===== config.mk =====
export PLATFORM = asap7
export DESIGN_NAME = encoder_ctrl
export DESIGN_NICKNAME = d
export VERILOG_FILES = /design/src/rtl/encoder_ctrl.sv
export SDC_FILE = /design/constraint.sdc
export NUM_CORES = 1
export LEC_CHECK = 0
export ABC_AREA = 1
export BUFFER_PORTS_ARGS = -buffer_cell BUFx2_ASAP7_75t_R
export CAP_MARGIN = 10
export CELL_PAD_IN_SITES_DETAIL_PLACEMENT = 2
export CELL_PAD_IN_SITES_GLOBAL_PLACEMENT = 2
export CORE_UTILIZATION = 41
export CORNER = BC
export DETAILED_ROUTE_END_ITERATION = 8
export PLACE_DENSITY = 0.91
export SYNTH_ARGS = -nofsm -noshare
export SYNTH_HDL_FRONTEND = slang
export SYNTH_SLANG_ARGS = --single-unit
export TNS_END_PERCENT = 5

===== constraint.sdc =====
# times in ps, capacitances in fF
create_clock -name clk -period 290 [get_ports clk]
set_input_delay 29 -clock clk [delete_from_list [all_inputs] [get_ports clk]]
set_output_delay 29 -clock clk [all_outputs]
set_load 1 [all_outputs]

===== src/rtl/encoder_ctrl.sv =====
// rtl/encoder_ctrl.sv - host-to-encoder message sequencer with index forwarding, weight check and watchdog
module encoder_ctrl #(
  parameter int MSG_BYTES = 40,
  parameter int CW_WIDTH  = 10,
  parameter int WEIGHT    = 38,
  parameter int TIMEOUT   = 4096
) (
  input  logic                clk,
  input  logic                rst_b,
  input  logic                abort,
  input  logic                msg_valid,
  input  logic [7:0]          msg_byte,
  output logic                msg_ready,
  output logic                enc_wr_en,
  output logic [7:0]          enc_msg_bype,
  output logic                enc_start,
  input  logic [CW_WIDTH-1:0] enc_cw_out,
  input  logic                enc_cw_rdy,
  input  logic                enc_cw_done,
  output logic                cw_valid,
  output logic [CW_WIDTH-1:0] cw_index,
  output logic [7:0]          cw_count,
  output logic                busy,
  output logic                done,
  output logic                err_weight,
  output logic                err_timeout
);

  localparam int BW = $clog2(MSG_BYTES + 1);
  localparam int WW = $clog2(TIMEOUT);

  typedef enum logic [2:0] {S_IDLE, S_LOAD, S_START, S_RUN, S_DONE} state_t;

  state_t          state, state_nx;
  logic [BW-1:0]   byte_cnt;
  logic [WW-1:0]   wdog;
  logic            ready_q;
  logic            xfer;
  logic            run_strobe;
  logic [7:0]      cnt_inc;
  logic [7:0]      cnt_final;

  // ready is a flop so it reads 0 during reset; abort still blocks a transfer the same cycle
  assign msg_ready  = ready_q & ~abort;
  assign xfer       = msg_valid & msg_ready;
  assign busy       = (state != S_IDLE);
  assign run_strobe = (state == S_RUN) & enc_cw_rdy & ~abort;
  assign cnt_inc    = (cw_count == 8'hFF) ? cw_count : cw_count + 8'd1;
  assign cnt_final  = enc_cw_rdy ? cnt_inc : cw_count;

  always_comb begin
    state_nx = state;
    if (abort) begin
      state_nx = S_IDLE;
    end else begin
      case (state)
        S_IDLE:  if (xfer) state_nx = (MSG_BYTES == 1) ? S_START : S_LOAD;
        S_LOAD:  if (xfer && byte_cnt == BW'(MSG_BYTES - 1)) state_nx = S_START;
        S_START: state_nx = S_RUN;
        S_RUN: begin
          if (enc_cw_done)      state_nx = S_DONE;
          else if (wdog == '0)  state_nx = S_IDLE;
        end
        S_DONE:  state_nx = S_IDLE;
        default: state_nx = S_IDLE;
      endcase
    end
  end

  always_ff @(posedge clk or negedge rst_b) begin
    if (!rst_b) begin
      state        <= S_IDLE;
      ready_q      <= 1'b0;
      byte_cnt     <= '0;
      wdog         <= '0;
      enc_wr_en    <= 1'b0;
      enc_msg_bype <= 8'h00;
      enc_start    <= 1'b0;
      cw_valid     <= 1'b0;
      cw_index     <= '0;
      cw_count     <= 8'h00;
      done         <= 1'b0;
      err_weight   <= 1'b0;
      err_timeout  <= 1'b0;
    end else begin
      state     <= state_nx;
      ready_q   <= (state_nx == S_IDLE) || (state_nx == S_LOAD);
      enc_wr_en <= xfer;
      if (xfer) enc_msg_bype <= msg_byte;
      enc_start <= (state == S_START) && !abort;
      done      <= (state_nx == S_DONE);
      cw_valid  <= run_strobe;
      if (run_strobe) begin
        cw_index <= enc_cw_out;
        cw_count <= cnt_inc;
      end

      // first byte of a message starts a fresh result record
      if (state == S_IDLE && xfer) begin
        byte_cnt    <= BW'(1);
        cw_count    <= 8'h00;
        err_weight  <= 1'b0;
        err_timeout <= 1'b0;
      end else if (state == S_LOAD && xfer) begin
        byte_cnt <= byte_cnt + BW'(1);
      end

      if (state == S_START)                   wdog <= WW'(TIMEOUT - 1);
      else if (state == S_RUN && wdog != '0)  wdog <= wdog - WW'(1);

      // done wins over an expiring watchdog in the same cycle
      if (state == S_RUN && !abort) begin
        if (enc_cw_done)      err_weight  <= err_weight | (cnt_final != 8'(WEIGHT));
        else if (wdog == '0)  err_timeout <= 1'b1;
      end
    end
  end

endmodule


===== asap7_excerpts/config.mk =====
# Some lines of asap7/config.mk
# The design's config.mk overrides what is set with ?=.
export DONT_USE_CELLS          = *x1p*_ASAP7* *xp*_ASAP7*
export DONT_USE_CELLS          += SDF* ICG*
export PLACE_DENSITY ?= 0.60
export MIN_ROUTING_LAYER       ?= M2
export MIN_CLK_ROUTING_LAYER   ?= M4
export MAX_ROUTING_LAYER       ?= M7

===== asap7_excerpts/tech.lef =====
# Some lines of asap7/lef/asap7_tech_1x_201209.lef
LAYER M1
  TYPE ROUTING ;
  DIRECTION VERTICAL ;
  PITCH 0.036 ;
  WIDTH 0.018 ;
END M1
LAYER M2
  TYPE ROUTING ;
  DIRECTION HORIZONTAL ;
  WIDTH 0.018 ;
  PITCH 0.045 0.036 ;
END M2
LAYER M3
  TYPE ROUTING ;
  DIRECTION VERTICAL ;
  PITCH 0.036 ;
  WIDTH 0.018 ;
END M3
LAYER M4
  TYPE ROUTING ;
  DIRECTION HORIZONTAL ;
  PITCH 0.048 ;
  WIDTH 0.024 ;
END M4
LAYER M5
  TYPE ROUTING ;
  DIRECTION VERTICAL ;
  PITCH 0.048 ;
  WIDTH 0.024 ;
END M5
LAYER M6
  TYPE ROUTING ;
  DIRECTION HORIZONTAL ;
  PITCH 0.064 ;
  WIDTH 0.032 ;
END M6
LAYER M7
  TYPE ROUTING ;
  DIRECTION VERTICAL ;
  PITCH 0.064 ;
  WIDTH 0.032 ;
  TYPE ROUTING ;
  DIRECTION VERTICAL ;
END M7
# Some lines of asap7/lef/asap7sc7p5t_28_R_1x_220121a.lef
SITE asap7sc7p5t
  CLASS CORE ;
  SIZE 0.054 BY 0.270 ;
END asap7sc7p5t

===== asap7_excerpts/setRC.tcl =====
# Some lines of asap7/setRC.tcl
# kohm/um and fF/um, for estimates until the routed wires are extracted.
set_layer_rc -layer M2 -resistance 4.62311E-02 -capacitance 1.84542E-01
set_layer_rc -layer M3 -resistance 3.63251E-02 -capacitance 1.53955E-01
set_layer_rc -layer M4 -resistance 2.03083E-02 -capacitance 1.89434E-01
set_layer_rc -layer M5 -resistance 1.93005E-02 -capacitance 1.71593E-01
set_layer_rc -layer M6 -resistance 1.18619E-02 -capacitance 1.76146E-01
set_layer_rc -layer M7 -resistance 1.25311E-02 -capacitance 1.47030E-01
set_wire_rc -signal -resistance 3.23151E-02 -capacitance 1.73323E-01
set_wire_rc -clock -resistance 5.13971E-02 -capacitance 1.44549E-01

===== asap7_excerpts/cells.lib =====
/* Excerpt of the cell library that the flow read, with its values unchanged. Cells: for some kinds
   of gate, the type with the most total area after synthesis (run 1). Some cells of the worst setup
   path after synthesis (run 1) are included. Some of that path's arcs have their delay table, with
   only the index points near the path's slews and loads. Units and nominal conditions, the same in
   each file, are given once. Other cells, attributes and tables are omitted. */
/* asap7/lib/NLDM/asap7sc7p5t_AO_RVT_FF_nldm_211120.lib.gz */
library (asap7sc7p5t_AO_RVT_FF_nldm_211120) {
  delay_model : table_lookup;
  capacitive_load_unit (1,ff);
  leakage_power_unit : "1pW";
  time_unit : "1ps";
  voltage_unit : "1V";
  input_threshold_pct_fall : 50;
  input_threshold_pct_rise : 50;
  nom_temperature : 0;
  nom_voltage : 0.77;
  output_threshold_pct_fall : 50;
  output_threshold_pct_rise : 50;
  slew_lower_threshold_pct_fall : 10;
  slew_lower_threshold_pct_rise : 10;
  slew_upper_threshold_pct_fall : 90;
  slew_upper_threshold_pct_rise : 90;
  operating_conditions (PVT_0P77V_0C) {
    process : 1;
    temperature : 0;
    voltage : 0.77;
  }
  cell (AOI21x1_ASAP7_75t_R) {
    area : 0.11664;
    leakage_power () {
      value : 80.7926;
    }
    pin (Y) {
      direction : output;
      function : "(!A1 * !B) + (!A2 * !B)";
    }
    pin (A1) {
      direction : input;
      capacitance : 1.23979;
      rise_capacitance : 1.22328;
      fall_capacitance : 1.23979;
    }
    pin (A2) {
      direction : input;
      capacitance : 1.08977;
      rise_capacitance : 1.08884;
      fall_capacitance : 1.08977;
    }
    pin (B) {
      direction : input;
      capacitance : 1.24162;
      rise_capacitance : 1.24162;
      fall_capacitance : 1.23913;
    }
  }
}
/* asap7/lib/NLDM/asap7sc7p5t_INVBUF_RVT_FF_nldm_220122.lib.gz */
library (asap7sc7p5t_INVBUF_RVT_FF_nldm_211120) {
  lu_table_template (delay_template_7x7_x1) {
    variable_1 : input_net_transition;
    variable_2 : total_output_net_capacitance;
  }
  cell (INVx1_ASAP7_75t_R) {
    area : 0.04374;
    leakage_power () {
      value : 32.6162;
    }
    pin (Y) {
      direction : output;
      function : "!A";
    }
    pin (A) {
      direction : input;
      capacitance : 0.683716;
      rise_capacitance : 0.683678;
      fall_capacitance : 0.683716;
    }
  }
  cell (INVx3_ASAP7_75t_R) {
    area : 0.0729;
    pin (Y) {
      direction : output;
      function : "!A";
      timing () {
        related_pin : "A";
        timing_sense : negative_unate;
        timing_type : combinational;
        cell_rise (delay_template_7x7_x1) {
          index_1 ("10, 20, 40");
          index_2 ("5.76, 11.52, 23.04");
          values ( \
            "9.95335, 15.153, 25.1597", \
            "13.0249, 18.538, 28.7518", \
            "17.4437, 24.6843, 35.7871" \
          );
        }
      }
    }
    pin (A) {
      direction : input;
      capacitance : 1.95945;
      rise_capacitance : 1.95867;
      fall_capacitance : 1.95945;
    }
  }
}
/* asap7/lib/NLDM/asap7sc7p5t_OA_RVT_FF_nldm_211120.lib.gz */
library (asap7sc7p5t_OA_RVT_FF_nldm_211120) {
  lu_table_template (delay_template_7x7_x1) {
    variable_1 : input_net_transition;
    variable_2 : total_output_net_capacitance;
  }
  cell (OAI21x1_ASAP7_75t_R) {
    area : 0.11664;
    pin (Y) {
      direction : output;
      function : "(!A1 * !A2) + (!B)";
      timing () {
        related_pin : "A2";
        timing_sense : negative_unate;
        timing_type : combinational;
        cell_fall (delay_template_7x7_x1) {
          index_1 ("20, 40, 80");
          index_2 ("1.44, 2.88, 5.76, 11.52");
          values ( \
            "10.1542, 13.3661, 19.3591, 30.8321", \
            "12.3779, 16.1787, 22.8269, 34.9538", \
            "15.118, 19.957, 28.0669, 41.8763" \
          );
        }
      }
    }
    pin (A1) {
      direction : input;
      capacitance : 1.23921;
      rise_capacitance : 1.23921;
      fall_capacitance : 1.22492;
    }
    pin (A2) {
      direction : input;
      capacitance : 1.07892;
      rise_capacitance : 1.07761;
      fall_capacitance : 1.07892;
    }
    pin (B) {
      direction : input;
      capacitance : 1.37889;
      rise_capacitance : 1.37827;
      fall_capacitance : 1.37889;
    }
  }
}
/* asap7/lib/NLDM/asap7sc7p5t_SIMPLE_RVT_FF_nldm_211120.lib.gz */
library (asap7sc7p5t_SIMPLE_RVT_FF_nldm_250407) {
  lu_table_template (delay_template_7x7) {
    variable_1 : input_net_transition;
    variable_2 : total_output_net_capacitance;
  }
  cell (NAND2x1_ASAP7_75t_R) {
    area : 0.08748;
    cell_leakage_power : 73.0228;
    leakage_power () {
      value : 73.0228;
    }
    pin (Y) {
      direction : output;
      function : "(!A) + (!B)";
      timing () {
        related_pin : "B";
        timing_sense : negative_unate;
        timing_type : combinational;
        cell_rise (delay_template_7x7) {
          index_1 ("10, 20");
          index_2 ("0.72, 1.44");
          values ( \
            "7.80387, 9.91639", \
            "10.0462, 12.84" \
          );
        }
      }
    }
    pin (A) {
      direction : input;
      capacitance : 1.07898;
      rise_capacitance : 1.07898;
      fall_capacitance : 1.04531;
    }
    pin (B) {
      direction : input;
      capacitance : 1.08055;
      rise_capacitance : 1.07894;
      fall_capacitance : 1.08055;
    }
  }
  cell (NOR2x1_ASAP7_75t_R) {
    area : 0.08748;
    cell_leakage_power : 45.8729;
    leakage_power () {
      value : 45.8729;
    }
    pin (Y) {
      direction : output;
      function : "(!A * !B)";
    }
    pin (A) {
      direction : input;
      capacitance : 1.08944;
      rise_capacitance : 1.05275;
      fall_capacitance : 1.08944;
    }
    pin (B) {
      direction : input;
      capacitance : 1.10419;
      rise_capacitance : 1.10419;
      fall_capacitance : 1.10223;
    }
  }
  cell (NOR2x2_ASAP7_75t_R) {
    area : 0.1458;
    pin (Y) {
      direction : output;
      function : "(!A * !B)";
      timing () {
        related_pin : "B";
        timing_sense : negative_unate;
        timing_type : combinational;
        cell_fall (delay_template_7x7) {
          index_1 ("10, 20, 40, 80");
          index_2 ("2.88, 5.76, 11.52");
          values ( \
            "9.18673, 12.7118, 19.545", \
            "11.553, 15.7468, 22.679", \
            "14.6501, 20.1329, 28.7236", \
            "18.793, 26.023, 37.358" \
          );
        }
      }
    }
    pin (A) {
      direction : input;
      capacitance : 2.10831;
      rise_capacitance : 2.03878;
      fall_capacitance : 2.10831;
    }
    pin (B) {
      direction : input;
      capacitance : 2.22658;
      rise_capacitance : 2.22658;
      fall_capacitance : 2.22236;
    }
  }
}
/* asap7/lib/NLDM/asap7sc7p5t_SEQ_RVT_FF_nldm_220123.lib */
library (asap7sc7p5t_SEQ_RVT_FF_nldm_220123) {
  lu_table_template (delay_template_7x7) {
    variable_1 : input_net_transition;
    variable_2 : total_output_net_capacitance;
  }
  cell (DFFASRHQNx1_ASAP7_75t_R) {
    area : 0.37908;
    leakage_power () {
      value : 190.671;
    }
    pin (QN) {
      direction : output;
      function : "IQN";
      timing () {
        related_pin : "CLK";
        timing_sense : non_unate;
        timing_type : rising_edge;
        cell_fall (delay_template_7x7) {
          index_1 ("5, 10");
          index_2 ("2.88, 5.76, 11.52");
          values ( \
            "46.7566, 56.3899, 71.9257", \
            "48.2945, 57.9249, 73.4601" \
          );
        }
      }
    }
    pin (CLK) {
      direction : input;
      capacitance : 0.503152;
      rise_capacitance : 0.503152;
      fall_capacitance : 0.502958;
    }
    pin (D) {
      direction : input;
      capacitance : 0.623429;
      rise_capacitance : 0.623429;
      fall_capacitance : 0.620511;
    }
    pin (RESETN) {
      direction : input;
      capacitance : 0.802909;
      rise_capacitance : 0.802909;
      fall_capacitance : 0.800303;
    }
    pin (SETN) {
      direction : input;
      capacitance : 1.16446;
      rise_capacitance : 1.16211;
      fall_capacitance : 1.16446;
    }
    ff (IQN,IQNN) {
      clear : "!SETN";
      clocked_on : "CLK";
      next_state : "!D";
      preset : "!RESETN";
    }
  }
}

## Cells and area after synthesis (run 1), for the excerpt's cell types

Cells by type:

| library cell | number | area (um2) |
|---|---|---|
| DFFASRHQNx1 | 53 | 20.091 |
| NOR2x1 | 30 | 2.624 |
| AOI21x1 | 22 | 2.566 |
| INVx1 | 58 | 2.537 |
| NAND2x1 | 25 | 2.187 |
| OAI21x1 | 14 | 1.633 |
| NOR2x2 | 4 | 0.583 |
| INVx3 | 3 | 0.219 |
| other types (23) | 109 | 12.262 |
| all cells | 318 | 44.702 |

## Slew, load and delay along the worst setup path after synthesis (run 1)

OpenSTA, ideal clock, no wires.

- Kind: register to register
- Launch clock arrival: 0.0 ps

Arc by arc:

| library cell | pins | edges | slew at the input (ps) | output load (fF) | arc delay (ps) |
|---|---|---|---|---|---|
| DFFASRHQNx1 | CLK -> QN | rise -> fall | 0.0 | 4.14 | 49.4 |
| NAND2x2 | A -> Y | fall -> rise | 32.8 | 4.15 | 19.9 |
| NOR2x2 | B -> Y | rise -> fall | 23.0 | 8.08 | 19.3 |
| NAND3x2 | C -> Y | fall -> rise | 27.3 | 2.18 | 19.2 |
| OAI21x1 | A2 -> Y | rise -> fall | 20.7 | 5.36 | 18.6 |
| INVx3 | A -> Y | fall -> rise | 31.9 | 10.88 | 21.5 |
| AOI21x1 | A2 -> Y | rise -> fall | 28.3 | 1.08 | 10.0 |
| NAND2x1 | B -> Y | fall -> rise | 15.2 | 0.62 | 8.6 |

- Arrival: 166.6 ps
- Data required time: 275.0 ps
- Path slack: 108.4 ps

==> results.py, run 1 <==
metrics = {
    "synth": {
        "synth_most_common_cell": "INVx1",
        "async_reset_ff_share_pct": 100.0,
        "yosys_warnings": 1,
        "seq_area_frac_synth_pct": 44.94,
        "synth_comb_area_leader": "simple AND/OR/NAND/NOR gates",
        "synth_simple_gate_area_share_pct": 25.80,
        "syn_avg_cell_area_um2": 0.1406,
        "yosys.area.top_type": "DFFASRHQNx1",
        "netlist_instances": 318,
        "synth_xor_area_share_pct": 2.511,
        "synth_ff_type": "DFFASRHQNx1",
        "synth_top_area_share_pct": 44.94,
        "yosysUniqueCellTypes": 31,
        "ys_top_cells_by_count": "INVx1 (58), DFFASRHQNx1 (53), NOR2x1 (30), AO21x1 (27), NAND2x1 (25)",
        "synth-compound-area-share_pct": 18.23,
        "ys_ff_latch": 53,
        "yosys-top-cells-area": "DFFASRHQNx1 (45%), NOR2x1 (5.9%), AOI21x1 (5.7%)",
        "netlist_area_um2": 44.70,
        "synth-adder-area-share_pct": 0,
    },
    "route": {
        "routed_wl_um": 925,
        "detail_route.vias_per_cell": 6.042,
        "vias": 3130,
        "wire_per_inst_um": 1.786,
        "ant_nets": 0,
        "drt_iter0_drc": 55,
        "drtPass1Iterations": 2,
        "drc": 0,
    },
    "global_route": {
        "grt_use_total_pct": 7.676,
        "grt_pass1_vias": 3166,
        "grt_pass1_wl_um": 1529,
        "globalRoutem3Util_pct": 16.18,
        "top_usage_layer": "M2",
        "m4_usage_pct": 2.132,
        "grt_start_max_net_pins": 54,
        "grt_use_m2_pct": 16.65,
        "grt-ovfl-total": 0,
    },
    "floorplanning": {
        "die_area_um2": 154.8,
        "io_pins": 58,
        "core_area_um2": 106.4,
        "rows": 38,
        "die_h_um": 12.44,
        "initial_core_util_pct": 42.02,
        "die_w_um": 12.44,
    },
    "worst_setup_path": {
        "slowest_delay_ps": 60,
        "slowest_stage": "DFFASRHQNx1",
        "cp-end-kind": "register",
        "path_max_fanout": 10,
        "crit_arrival_ps": 249,
        "worstPathCellList": "NAND2x2 -> NOR2x2 -> NAND3x2 -> OAI21x1 -> INVx3 -> AOI21x1 -> NAND2x1",
        "path_class": "reg2reg",
        "cp-start-kind": "register",
        "cp_data_required_time_ps": 320,
    },
    "layout": {
        "fin_cells": 518,
        "diodes": 0,
        "nFillCells": 736,
        "drive_gt1_share_pct": 26.92,
        "final_nets": 465,
        "syn_to_final_growth_pct": 22.24,
    },
    "timing": {
        "hold_slack_ps": 3.411,
        "fin_crit_sh_pct": 75.68,
        "worst_clock_skew_ps": 4.458,
        "layout_min_cycle_time_ps": 219.5,
        "hold_viol_final": 0,
        "fin_setup_tns_ps": 0,
        "rsz0062_at_grt": "no",
        "final-setup-viol-count": 0,
        "worst_slack_ps": 70.52,
        "max_freq_ghz": 4.556,
        "final_max_slew_viol_count": 0,
        "worstMarginPinSlew_ps": 187.2,
        "max_slew_margin_pct": 41.50,
    },
    "power": {
        "peakVddDrop_mv": 3.763,
        "leakage_nw": 27.07,
        "p_per_area_nw_per_um2": 10910,
    },
    "worst_hold_path": {
        "hold_path_class": "in2reg",
    },
    "placed_design": {
        "preCtsSetupSlack_ps": 74.75,
        "port_buffers": 57,
        "dpl.hpwl_um": 665.5,
        "gp_congestion": 0.5117,
        "dp.cells": 497,
    },
    "job": {
        "cap_viol_max_count": 0,
    },
    "run_status": {
        "outcome": "finished clean",
    },
    "clocking": {
        "cts.path.max_buffers": 2,
        "cts_tree": "built",
        "cts_made_buffers": 5,
        "cts.sinks": 53,
        "clk_latency_ps": 44,
        "htree_levels": 2,
        "path_clk_slew_ps": 35,
        "cts-root-buf": "BUFx2",
        "postCtsSetupRepairBufs": 0,
    },
}
-- critical path: cells and delay by family (launching register included) --
| family | cells | cell delay [ps] |
|---|---|---|
| compound gates | 2 | 41 |
| simple gates | 4 | 71 |
| buf+inv | 1 | 29 |
| flops | 1 | 60 |
-- path summary, 6_finish.rpt --
kind / start / endpoint / slack (ps) / cells after the start
max: wdog[1] / wdog[8] / 71 / 7
min: enc_cw_done / ready_q / 3 / 3
max reg2reg: wdog[1] / wdog[8] / 71 / 7
min reg2reg: wdog[11] / wdog[11] / 38 / 1
min in group asynchronous: rst_b / cw_count[3] / 8 / 1
max in group asynchronous: rst_b / enc_msg_bype[6] / 237 / 1
-- repair_timing --
action	4_1_cts	5_1_grt
endpoints found under the hold margin	11	2
resized for setup	0	0
setup endpoints to repair	0	0
hold buffers	11	2
-- power by group --
group	switching (W)	internal, W
logic	0.000102	0.0000786
registers	0.0000222	0.000227
clock network	0.0000891	0.0000783
-- metal layers --
metal  share of wire, %  wire length (µm)
M7                    0                 0
M6                    0                 0
M5                  4.1                38
M4                  6.3                58
M3                   52               477
M2                   38               351
-- layout by cell type, fill, tap and decap left out, types with 2 or more instances in the layout --
cell type / instances
INVx1: 58
BUFx3: 3
NAND3x1: 11
OR4x1: 2
NAND2x1: 25
AO21x1: 27
TIEHIx1: 53
NAND3x2: 2
DFFASRHQNx1: 53
NAND2x2: 3
NOR2x2: 4
BUFx2: 75
AND2x2: 7
AOI21x1: 22
OAI21x1: 14
NOR3x1: 4
NOR2x1: 30
XOR2x2: 7
AND3x1: 17
INVx3: 3
OA21x2: 6
OAI22x1: 5
BUFx8: 2
-- through the flow --
stage | utilization, % | instance area (µm²) | power (W)
finish | 51.37 | 54.65 | 0.0005964
global route | 51.37 | 54.65 | 0.0006200
CTS | 51.23 | 54.50 | 0.0005989
detailed placement | 49.59 | 52.75 | 0.0004319
global placement | 49.59 | 52.75 | 0.0004278
floorplan | - | 46.98 | 0.0003942
-- state kept, by name, indices dropped and copies added, names as in the netlist, 2 cells and up --
register and count:
enc_msg_bype 8, cw_count 8, wdog 12, cw_index 10
state 2, byte_cnt 6
-- final cells by class --
| class | instances | area [µm²] | share of cell area, % |
|---|---|---|---|
| Clock buffer | 8 | 0.9477 | 1.734 |
| Inverter | 63 | 2.901 | 5.310 |
| Multi-Input combinational cell | 192 | 20.81 | 38.07 |
| Sequential cell | 53 | 20.09 | 36.77 |
| Tap cell | 76 | 2.216 | 4.055 |
| Tie cell | 53 | 2.318 | 4.242 |
| Timing Repair Buffer | 73 | 5.365 | 9.819 |
-- cell families after synthesis --
| kind of cell | after synthesis |
|---|---|
| XOR/XNOR | 7 |
| flip-flops | 53 |
| other | 1 |
| AND/OR/NAND/NOR | 109 |
| buffers and inverters | 72 |
| AO/OA/AOI/OAI | 76 |
No activity file was read; power rests on OpenSTA's default activity.
==> inputs of run 2 (changes only) <==
--- a/config.mk
+++ b/config.mk
@@ -10,10 +10,10 @@
 export CAP_MARGIN = 10
 export CELL_PAD_IN_SITES_DETAIL_PLACEMENT = 2
 export CELL_PAD_IN_SITES_GLOBAL_PLACEMENT = 2
-export CORE_UTILIZATION = 41
+export CORE_UTILIZATION = 34
 export CORNER = BC
 export DETAILED_ROUTE_END_ITERATION = 8
-export PLACE_DENSITY = 0.91
+export PLACE_DENSITY = 0.82
 export SYNTH_ARGS = -nofsm -noshare
 export SYNTH_HDL_FRONTEND = slang
 export SYNTH_SLANG_ARGS = --single-unit
==> constraint.sdc (replaced) <==
# times in ps, capacitances in fF
create_clock -name clk -period 180 [get_ports clk]
set_input_delay 18 -clock clk [delete_from_list [all_inputs] [get_ports clk]]
set_output_delay 18 -clock clk [all_outputs]
set_load 1 [all_outputs]
==> run 2 against run 1 <==
  * Power increased by 77%
  * Non-clock buffer count rose by 59
  * Worst setup slack got worse by 69 ps
  * Fmax up 23%
  * Final area grew 10%
  * Flip-flop and latch count stayed put
  * Global-route usage fell by 0.21 points
  * Register-to-register slack lost 69 ps
  * Routed wire length is 14% higher
  * Via count increased by 7.7%
  * Critical endpoint is now state[1]
  * Highest routed layer unchanged
==> results.py, run 2 (synthesis results as in run 1) <==
metrics = {
    "layout": {
        "final_common_cell": "BUFx2",
        "nFillCells": 888,
        "fin_cells": 585,
        "largest_reg_flops": 12,
        "final_cell_mix": "BUFx2 (92), INVx1 (58), DFFASRHQNx1 (53), TIEHIx1 (53), BUFx3 (35)",
        "syn_to_final_growth_pct": 34.83,
        "drive_gt1_share_pct": 35.93,
        "stdcell_area_um2": 60.27,
        "final_nets": 524,
        "diodes": 0,
        "reg_top3": "wdog: 12 flops, cw_index: 10 flops",
        "largest_register": "wdog",
    },
    "timing": {
        "worst_clock_skew_ps": 3.646,
        "final_max_slew_viol_count": 0,
        "fin_setup_tns_ps": 0,
        "max_slew_margin_pct": 84.52,
        "final-setup-viol-count": 0,
        "rsz0062_at_grt": "yes",
        "hold_viol_final": 0,
        "worstMarginPinSlew_ps": 49.52,
        "hold_slack_ps": 3.966,
        "max_freq_ghz": 5.594,
        "fin_crit_sh_pct": 99.31,
        "layout_min_cycle_time_ps": 178.8,
    },
    "clocking": {
        "cts.sinks": 53,
        "cts_tree": "built",
        "cts-root-buf": "BUFx4",
        "path_clk_slew_ps": 24,
        "htree_levels": 2,
        "cts_made_buffers": 5,
        "clk_latency_ps": 45,
        "cts.path.max_buffers": 2,
    },
    "worst_setup_path": {
        "cpMostUsedCell": "OAI21x1",
        "cp_data_required_time_ps": 214,
        "path_max_fanout": 4,
        "slowest_stage": "DFFASRHQNx1",
        "slowest_delay_ps": 49,
        "crit_arrival_ps": 213,
        "path_class": "reg2reg",
        "cp-end-kind": "register",
        "worstPathCellList": "NAND2x1 -> NOR2x2 -> NAND3x2 -> OAI21x1 -> BUFx3 -> OAI21x1 -> AND2x2",
        "cp-start-kind": "register",
    },
    "power": {
        "power.total_w": 0.001056,
        "pwr-share-seq_pct": 37.1,
        "switching_share_pct": 34.87,
        "pwr-share-clk_pct": 27.7,
        "switchingPower_w": 0.0003684,
        "peakVddDrop_mv": 5.968,
        "leakage_nw": 32.90,
        "internal_power_w": 0.0006879,
        "power_frac_comb_pct": 35.2,
        "p_per_area_nw_per_um2": 17530,
    },
    "global_route": {
        "grt-ovfl-total": 0,
        "grt_start_max_net_pins": 24,
        "grt_pass1_wl_um": 1727,
        "globalRoutem3Util_pct": 16.93,
        "grt_use_m2_pct": 15.26,
        "grt_use_total_pct": 7.467,
        "m4_usage_pct": 1.479,
        "top_usage_layer": "M3",
        "grt_pass1_vias": 3491,
    },
    "floorplanning": {
        "rows": 42,
        "core_area_um2": 129.2,
        "die_w_um": 13.47,
        "die_h_um": 13.47,
        "io_pins": 58,
        "initial_core_util_pct": 34.60,
        "die_area_um2": 181.3,
    },
    "route": {
        "drt_iter0_drc": 81,
        "routed_wl_um": 1055,
        "wire_per_inst_um": 1.803,
        "wl_m3_um": 578,
        "drc": 0,
        "vias": 3372,
        "ant_nets": 0,
        "m2_length_um": 396,
        "detail_route.vias_per_cell": 5.764,
        "drtPass1Iterations": 4,
        "wl_m4_um": 42,
    },
    "job": {
        "cap_viol_max_count": 0,
    },
    "placed_design": {
        "placed_cell_area_um2": 55.75,
        "dpl.hpwl_um": 776.1,
        "dp.cells": 534,
        "gp_congestion": 0.5373,
        "port_buffers": 57,
    },
    "run_status": {
        "outcome": "finished clean",
    },
    "worst_hold_path": {
        "hold_path_class": "in2reg",
    },
}
==> run 2: path summary, 6_finish.rpt <==
check / from / end / slack, ps / depth (start not counted)
max: wdog[4] / state[1] / 1 / 7
min: enc_cw_rdy / err_weight / 4 / 4
max reg2reg: wdog[4] / state[1] / 1 / 7
min reg2reg: wdog[11] / wdog[11] / 39 / 1
max in group asynchronous: rst_b / done / 149 / 4
min in group asynchronous: rst_b / cw_count[7] / 9 / 4
==> run 2: per-stage QoR <==
stage / utilization (%) / worst slack [ps]
floorplan: - / 0.2545
global placement: 43.15 / 4.453
detailed placement: 43.15 / -0.8896
CTS: 46.15 / 1.016
global route: 46.65 / -4.253
finish: 46.65 / 1.247
==> run 2: area by class of cell <==
| class | instances | area (µm²) | share of cell area, % |
|---|---|---|---|
| Inverter | 63 | 2.901 | 4.814 |
| Tap cell | 84 | 2.449 | 4.064 |
| Clock buffer | 7 | 0.9769 | 1.621 |
| Timing Repair Buffer | 132 | 10.50 | 17.42 |
| Sequential cell | 53 | 20.09 | 33.33 |
| Clock inverter | 1 | 0.08748 | 0.1451 |
| Multi-Input combinational cell | 192 | 20.95 | 34.76 |
| Tie cell | 53 | 2.318 | 3.846 |
==> run 2: timing repair <==
action / CTS / global route
hold buffers: 35 / 0
setup endpoints to repair: 2 / 11
hold endpoints to repair: 38 / 0
pin swaps: 2 / 5
setup buffers: 3 / 5
gates resized for setup: 0 / 4
==> run 2: power by group through the flow <==
stage	clock (W)	sequential [W]	combinational (W)
after global placement	0	0.000402	0.000323
after CTS	0.000299	0.000393	0.000353
after global routing	0.000309	0.000395	0.000391
after floorplan	0	0.000406	0.000229
final	0.000292	0.000392	0.000372
after detailed placement	0	0.000403	0.000328
==> run 2: critical path, delay by kind of cell (launching register included) <==
family,cells,cell delay [ps]
flip-flops,1,49
AO/OA/AOI/OAI,2,28
AND/OR/NAND/NOR,4,68
buffers and inverters,1,21
==> run 2: metal layers <==
layer,part of all wire [%],vias up
M1,-,1315
M2,38,1903
M3,55,111
M4,4.0,43
M5,3.5,0
M6,0,0
M7,0,-
==> inputs of run 3 (changes only) <==
--- a/config.mk
+++ b/config.mk
@@ -10,10 +10,10 @@
 export CAP_MARGIN = 10
 export CELL_PAD_IN_SITES_DETAIL_PLACEMENT = 2
 export CELL_PAD_IN_SITES_GLOBAL_PLACEMENT = 2
-export CORE_UTILIZATION = 34
+export CORE_UTILIZATION = 38
 export CORNER = BC
 export DETAILED_ROUTE_END_ITERATION = 8
-export PLACE_DENSITY = 0.82
+export PLACE_DENSITY = 0.93
 export SYNTH_ARGS = -nofsm -noshare
 export SYNTH_HDL_FRONTEND = slang
 export SYNTH_SLANG_ARGS = --single-unit
==> constraint.sdc (replaced) <==
# times in ps, capacitances in fF
create_clock -name clk -period 201 [get_ports clk]
set_input_delay 20.1 -clock clk [delete_from_list [all_inputs] [get_ports clk]]
set_output_delay 20.1 -clock clk [all_outputs]
set_load 1 [all_outputs]
==> run 3 against run 2 <==
  * Worst hold slack better by 1.0 ps
  * Final area down 5.5%
  * First-iteration DRC count down 59%
  * Count of clock-buffer cells in the layout down 1
  * Die area down 9.0%
  * Via count down 1.0%
  * Utilization up 3.4 points
  * Clock power down 23%
  * Worst setup slack better by 3.6 ps
  * Largest cell class unchanged
  * Largest power group unchanged
==> results.py, run 3 (synthesis results as in run 1) <==
metrics = {
    "route": {
        "drc": 0,
        "wl_m4_um": 55,
        "wl_m3_um": 610,
        "wire_per_inst_um": 1.995,
        "drt_iter0_drc": 33,
        "detail_route.vias_per_cell": 6.078,
        "drtPass1Iterations": 3,
        "routed_wl_um": 1095,
        "ant_nets": 0,
        "vias": 3337,
        "m2_length_um": 386,
    },
    "clocking": {
        "clk_latency_ps": 45,
        "cts-root-buf": "BUFx4",
        "cts.path.max_buffers": 2,
        "cts_made_buffers": 5,
        "cts_tree": "built",
        "htree_levels": 2,
        "cts.sinks": 53,
        "path_clk_slew_ps": 23,
    },
    "global_route": {
        "grt_pass1_wl_um": 1786,
        "grt_start_max_net_pins": 28,
        "grt_pass1_vias": 3464,
        "grt_use_total_pct": 8.466,
        "grt-ovfl-total": 0,
    },
    "layout": {
        "syn_to_final_growth_pct": 27.40,
        "nFillCells": 792,
        "fin_cells": 549,
        "reg_top3": "wdog: 12 flops, cw_index: 10 flops",
        "final_nets": 495,
        "stdcell_area_um2": 56.95,
        "largest_reg_flops": 12,
        "final_cell_mix": "BUFx2 (92), INVx1 (58), DFFASRHQNx1 (53), TIEHIx1 (53), NOR2x1 (30)",
        "drive_gt1_share_pct": 31.63,
        "largest_register": "wdog",
        "final_common_cell": "BUFx2",
        "diodes": 0,
    },
    "placed_design": {
        "port_buffers": 57,
        "dpl.hpwl_um": 735.3,
        "preCtsSetupSlack_ps": 5.757,
        "placed_cell_area_um2": 53.39,
        "gp_congestion": 0.5398,
        "dp.cells": 505,
    },
    "timing": {
        "fin_crit_sh_pct": 97.61,
        "max_freq_ghz": 5.097,
        "worst_clock_skew_ps": 3.780,
        "rsz0062_at_grt": "no",
        "fin_setup_tns_ps": 0,
        "worst_slack_ps": 4.800,
        "hold_viol_final": 0,
        "final_max_slew_viol_count": 0,
        "layout_min_cycle_time_ps": 196.2,
        "worstMarginPinSlew_ps": 91.31,
        "max_slew_margin_pct": 71.47,
        "hold_slack_ps": 4.978,
        "final-setup-viol-count": 0,
    },
    "floorplanning": {
        "core_area_um2": 113.7,
        "die_h_um": 12.85,
        "initial_core_util_pct": 39.31,
        "rows": 39,
        "io_pins": 58,
        "die_area_um2": 165.0,
        "die_w_um": 12.85,
    },
    "worst_setup_path": {
        "cp_data_required_time_ps": 242,
        "reg2reg_slack_ps": 5,
        "path_max_fanout": 22,
        "crit_arrival_ps": 237,
        "cp-end-kind": "register",
        "slowest_stage": "DFFASRHQNx1",
        "cp-start-kind": "register",
        "cp_num_buf_inv": 1,
        "slowest_delay_ps": 60,
        "cp_top_family": "simple AND/OR/NAND/NOR gates",
        "worstPathCellList": "INVx3 -> OR4x2 -> NOR2x2 -> NOR2x1 -> AO21x1",
        "path_class": "reg2reg",
    },
    "worst_hold_path": {
        "hold_path_class": "in2reg",
    },
    "job": {
        "cap_viol_max_count": 0,
    },
    "power": {
        "peakVddDrop_mv": 5.757,
        "leakage_nw": 28.93,
        "p_per_area_nw_per_um2": 15170,
    },
    "run_status": {
        "outcome": "finished clean",
    },
}
## run 3: metal layers
layer	track usage, %	share of wire (%)
M2	16.79	35
M3	19.59	56
M4	1.692	5.0
M5	2.769	3.7
M6	0	0
M7	0	0
## run 3: where the power goes
part           internal [W]  total (W)  switching (W)
Combinational      0.000126   0.000283       0.000156
Clock             0.0000965   0.000224       0.000127
Sequential         0.000326   0.000357      0.0000310
Total              0.000549   0.000864       0.000315
## run 3: worst paths after layout
path                       startpoint  cells after the start              end
setup / recovery                 done                      5      cw_index[7]
hold / removal             enc_cw_rdy                      4       err_weight
setup reg to reg                 done                      5      cw_index[7]
hold reg to reg              wdog[10]                      1         wdog[10]
max in group asynchronous       rst_b                      4  enc_msg_bype[5]
min in group asynchronous       rst_b                      3       err_weight
## run 3: timing repair
item,in CTS,in global routing
hold endpoints to repair,49,0
hold buffers,35,0
endpoints found under the setup margin,0,11
setup buffers,0,2
gates resized for setup,0,1
## run 3: metrics by stage
stage	utilization (%)	total power [W]
floorplan	-	0.0005687
global placement	46.95	0.0006208
detailed placement	46.95	0.0006279
CTS	49.91	0.0008605
global route	50.08	0.0008949
finish	50.08	0.0008637
## run 3: final cells by class
cell class	instances	area [µm²]	share of cell area (%)
tap	78	2.274	3.994
clock inverter	1	0.07290	0.1280
tie	53	2.318	4.071
multi-input combinational	192	20.82	36.56
timing repair buffer	103	7.727	13.57
sequential	53	20.09	35.28
inverter	63	2.901	5.095
clock buffer	6	0.7436	1.306
## run 3: tightest hold or removal path, cell delays in order
cell     delay, ps
BUFx2           11
BUFx2           18
OAI21x1          8
AOI21x1          7
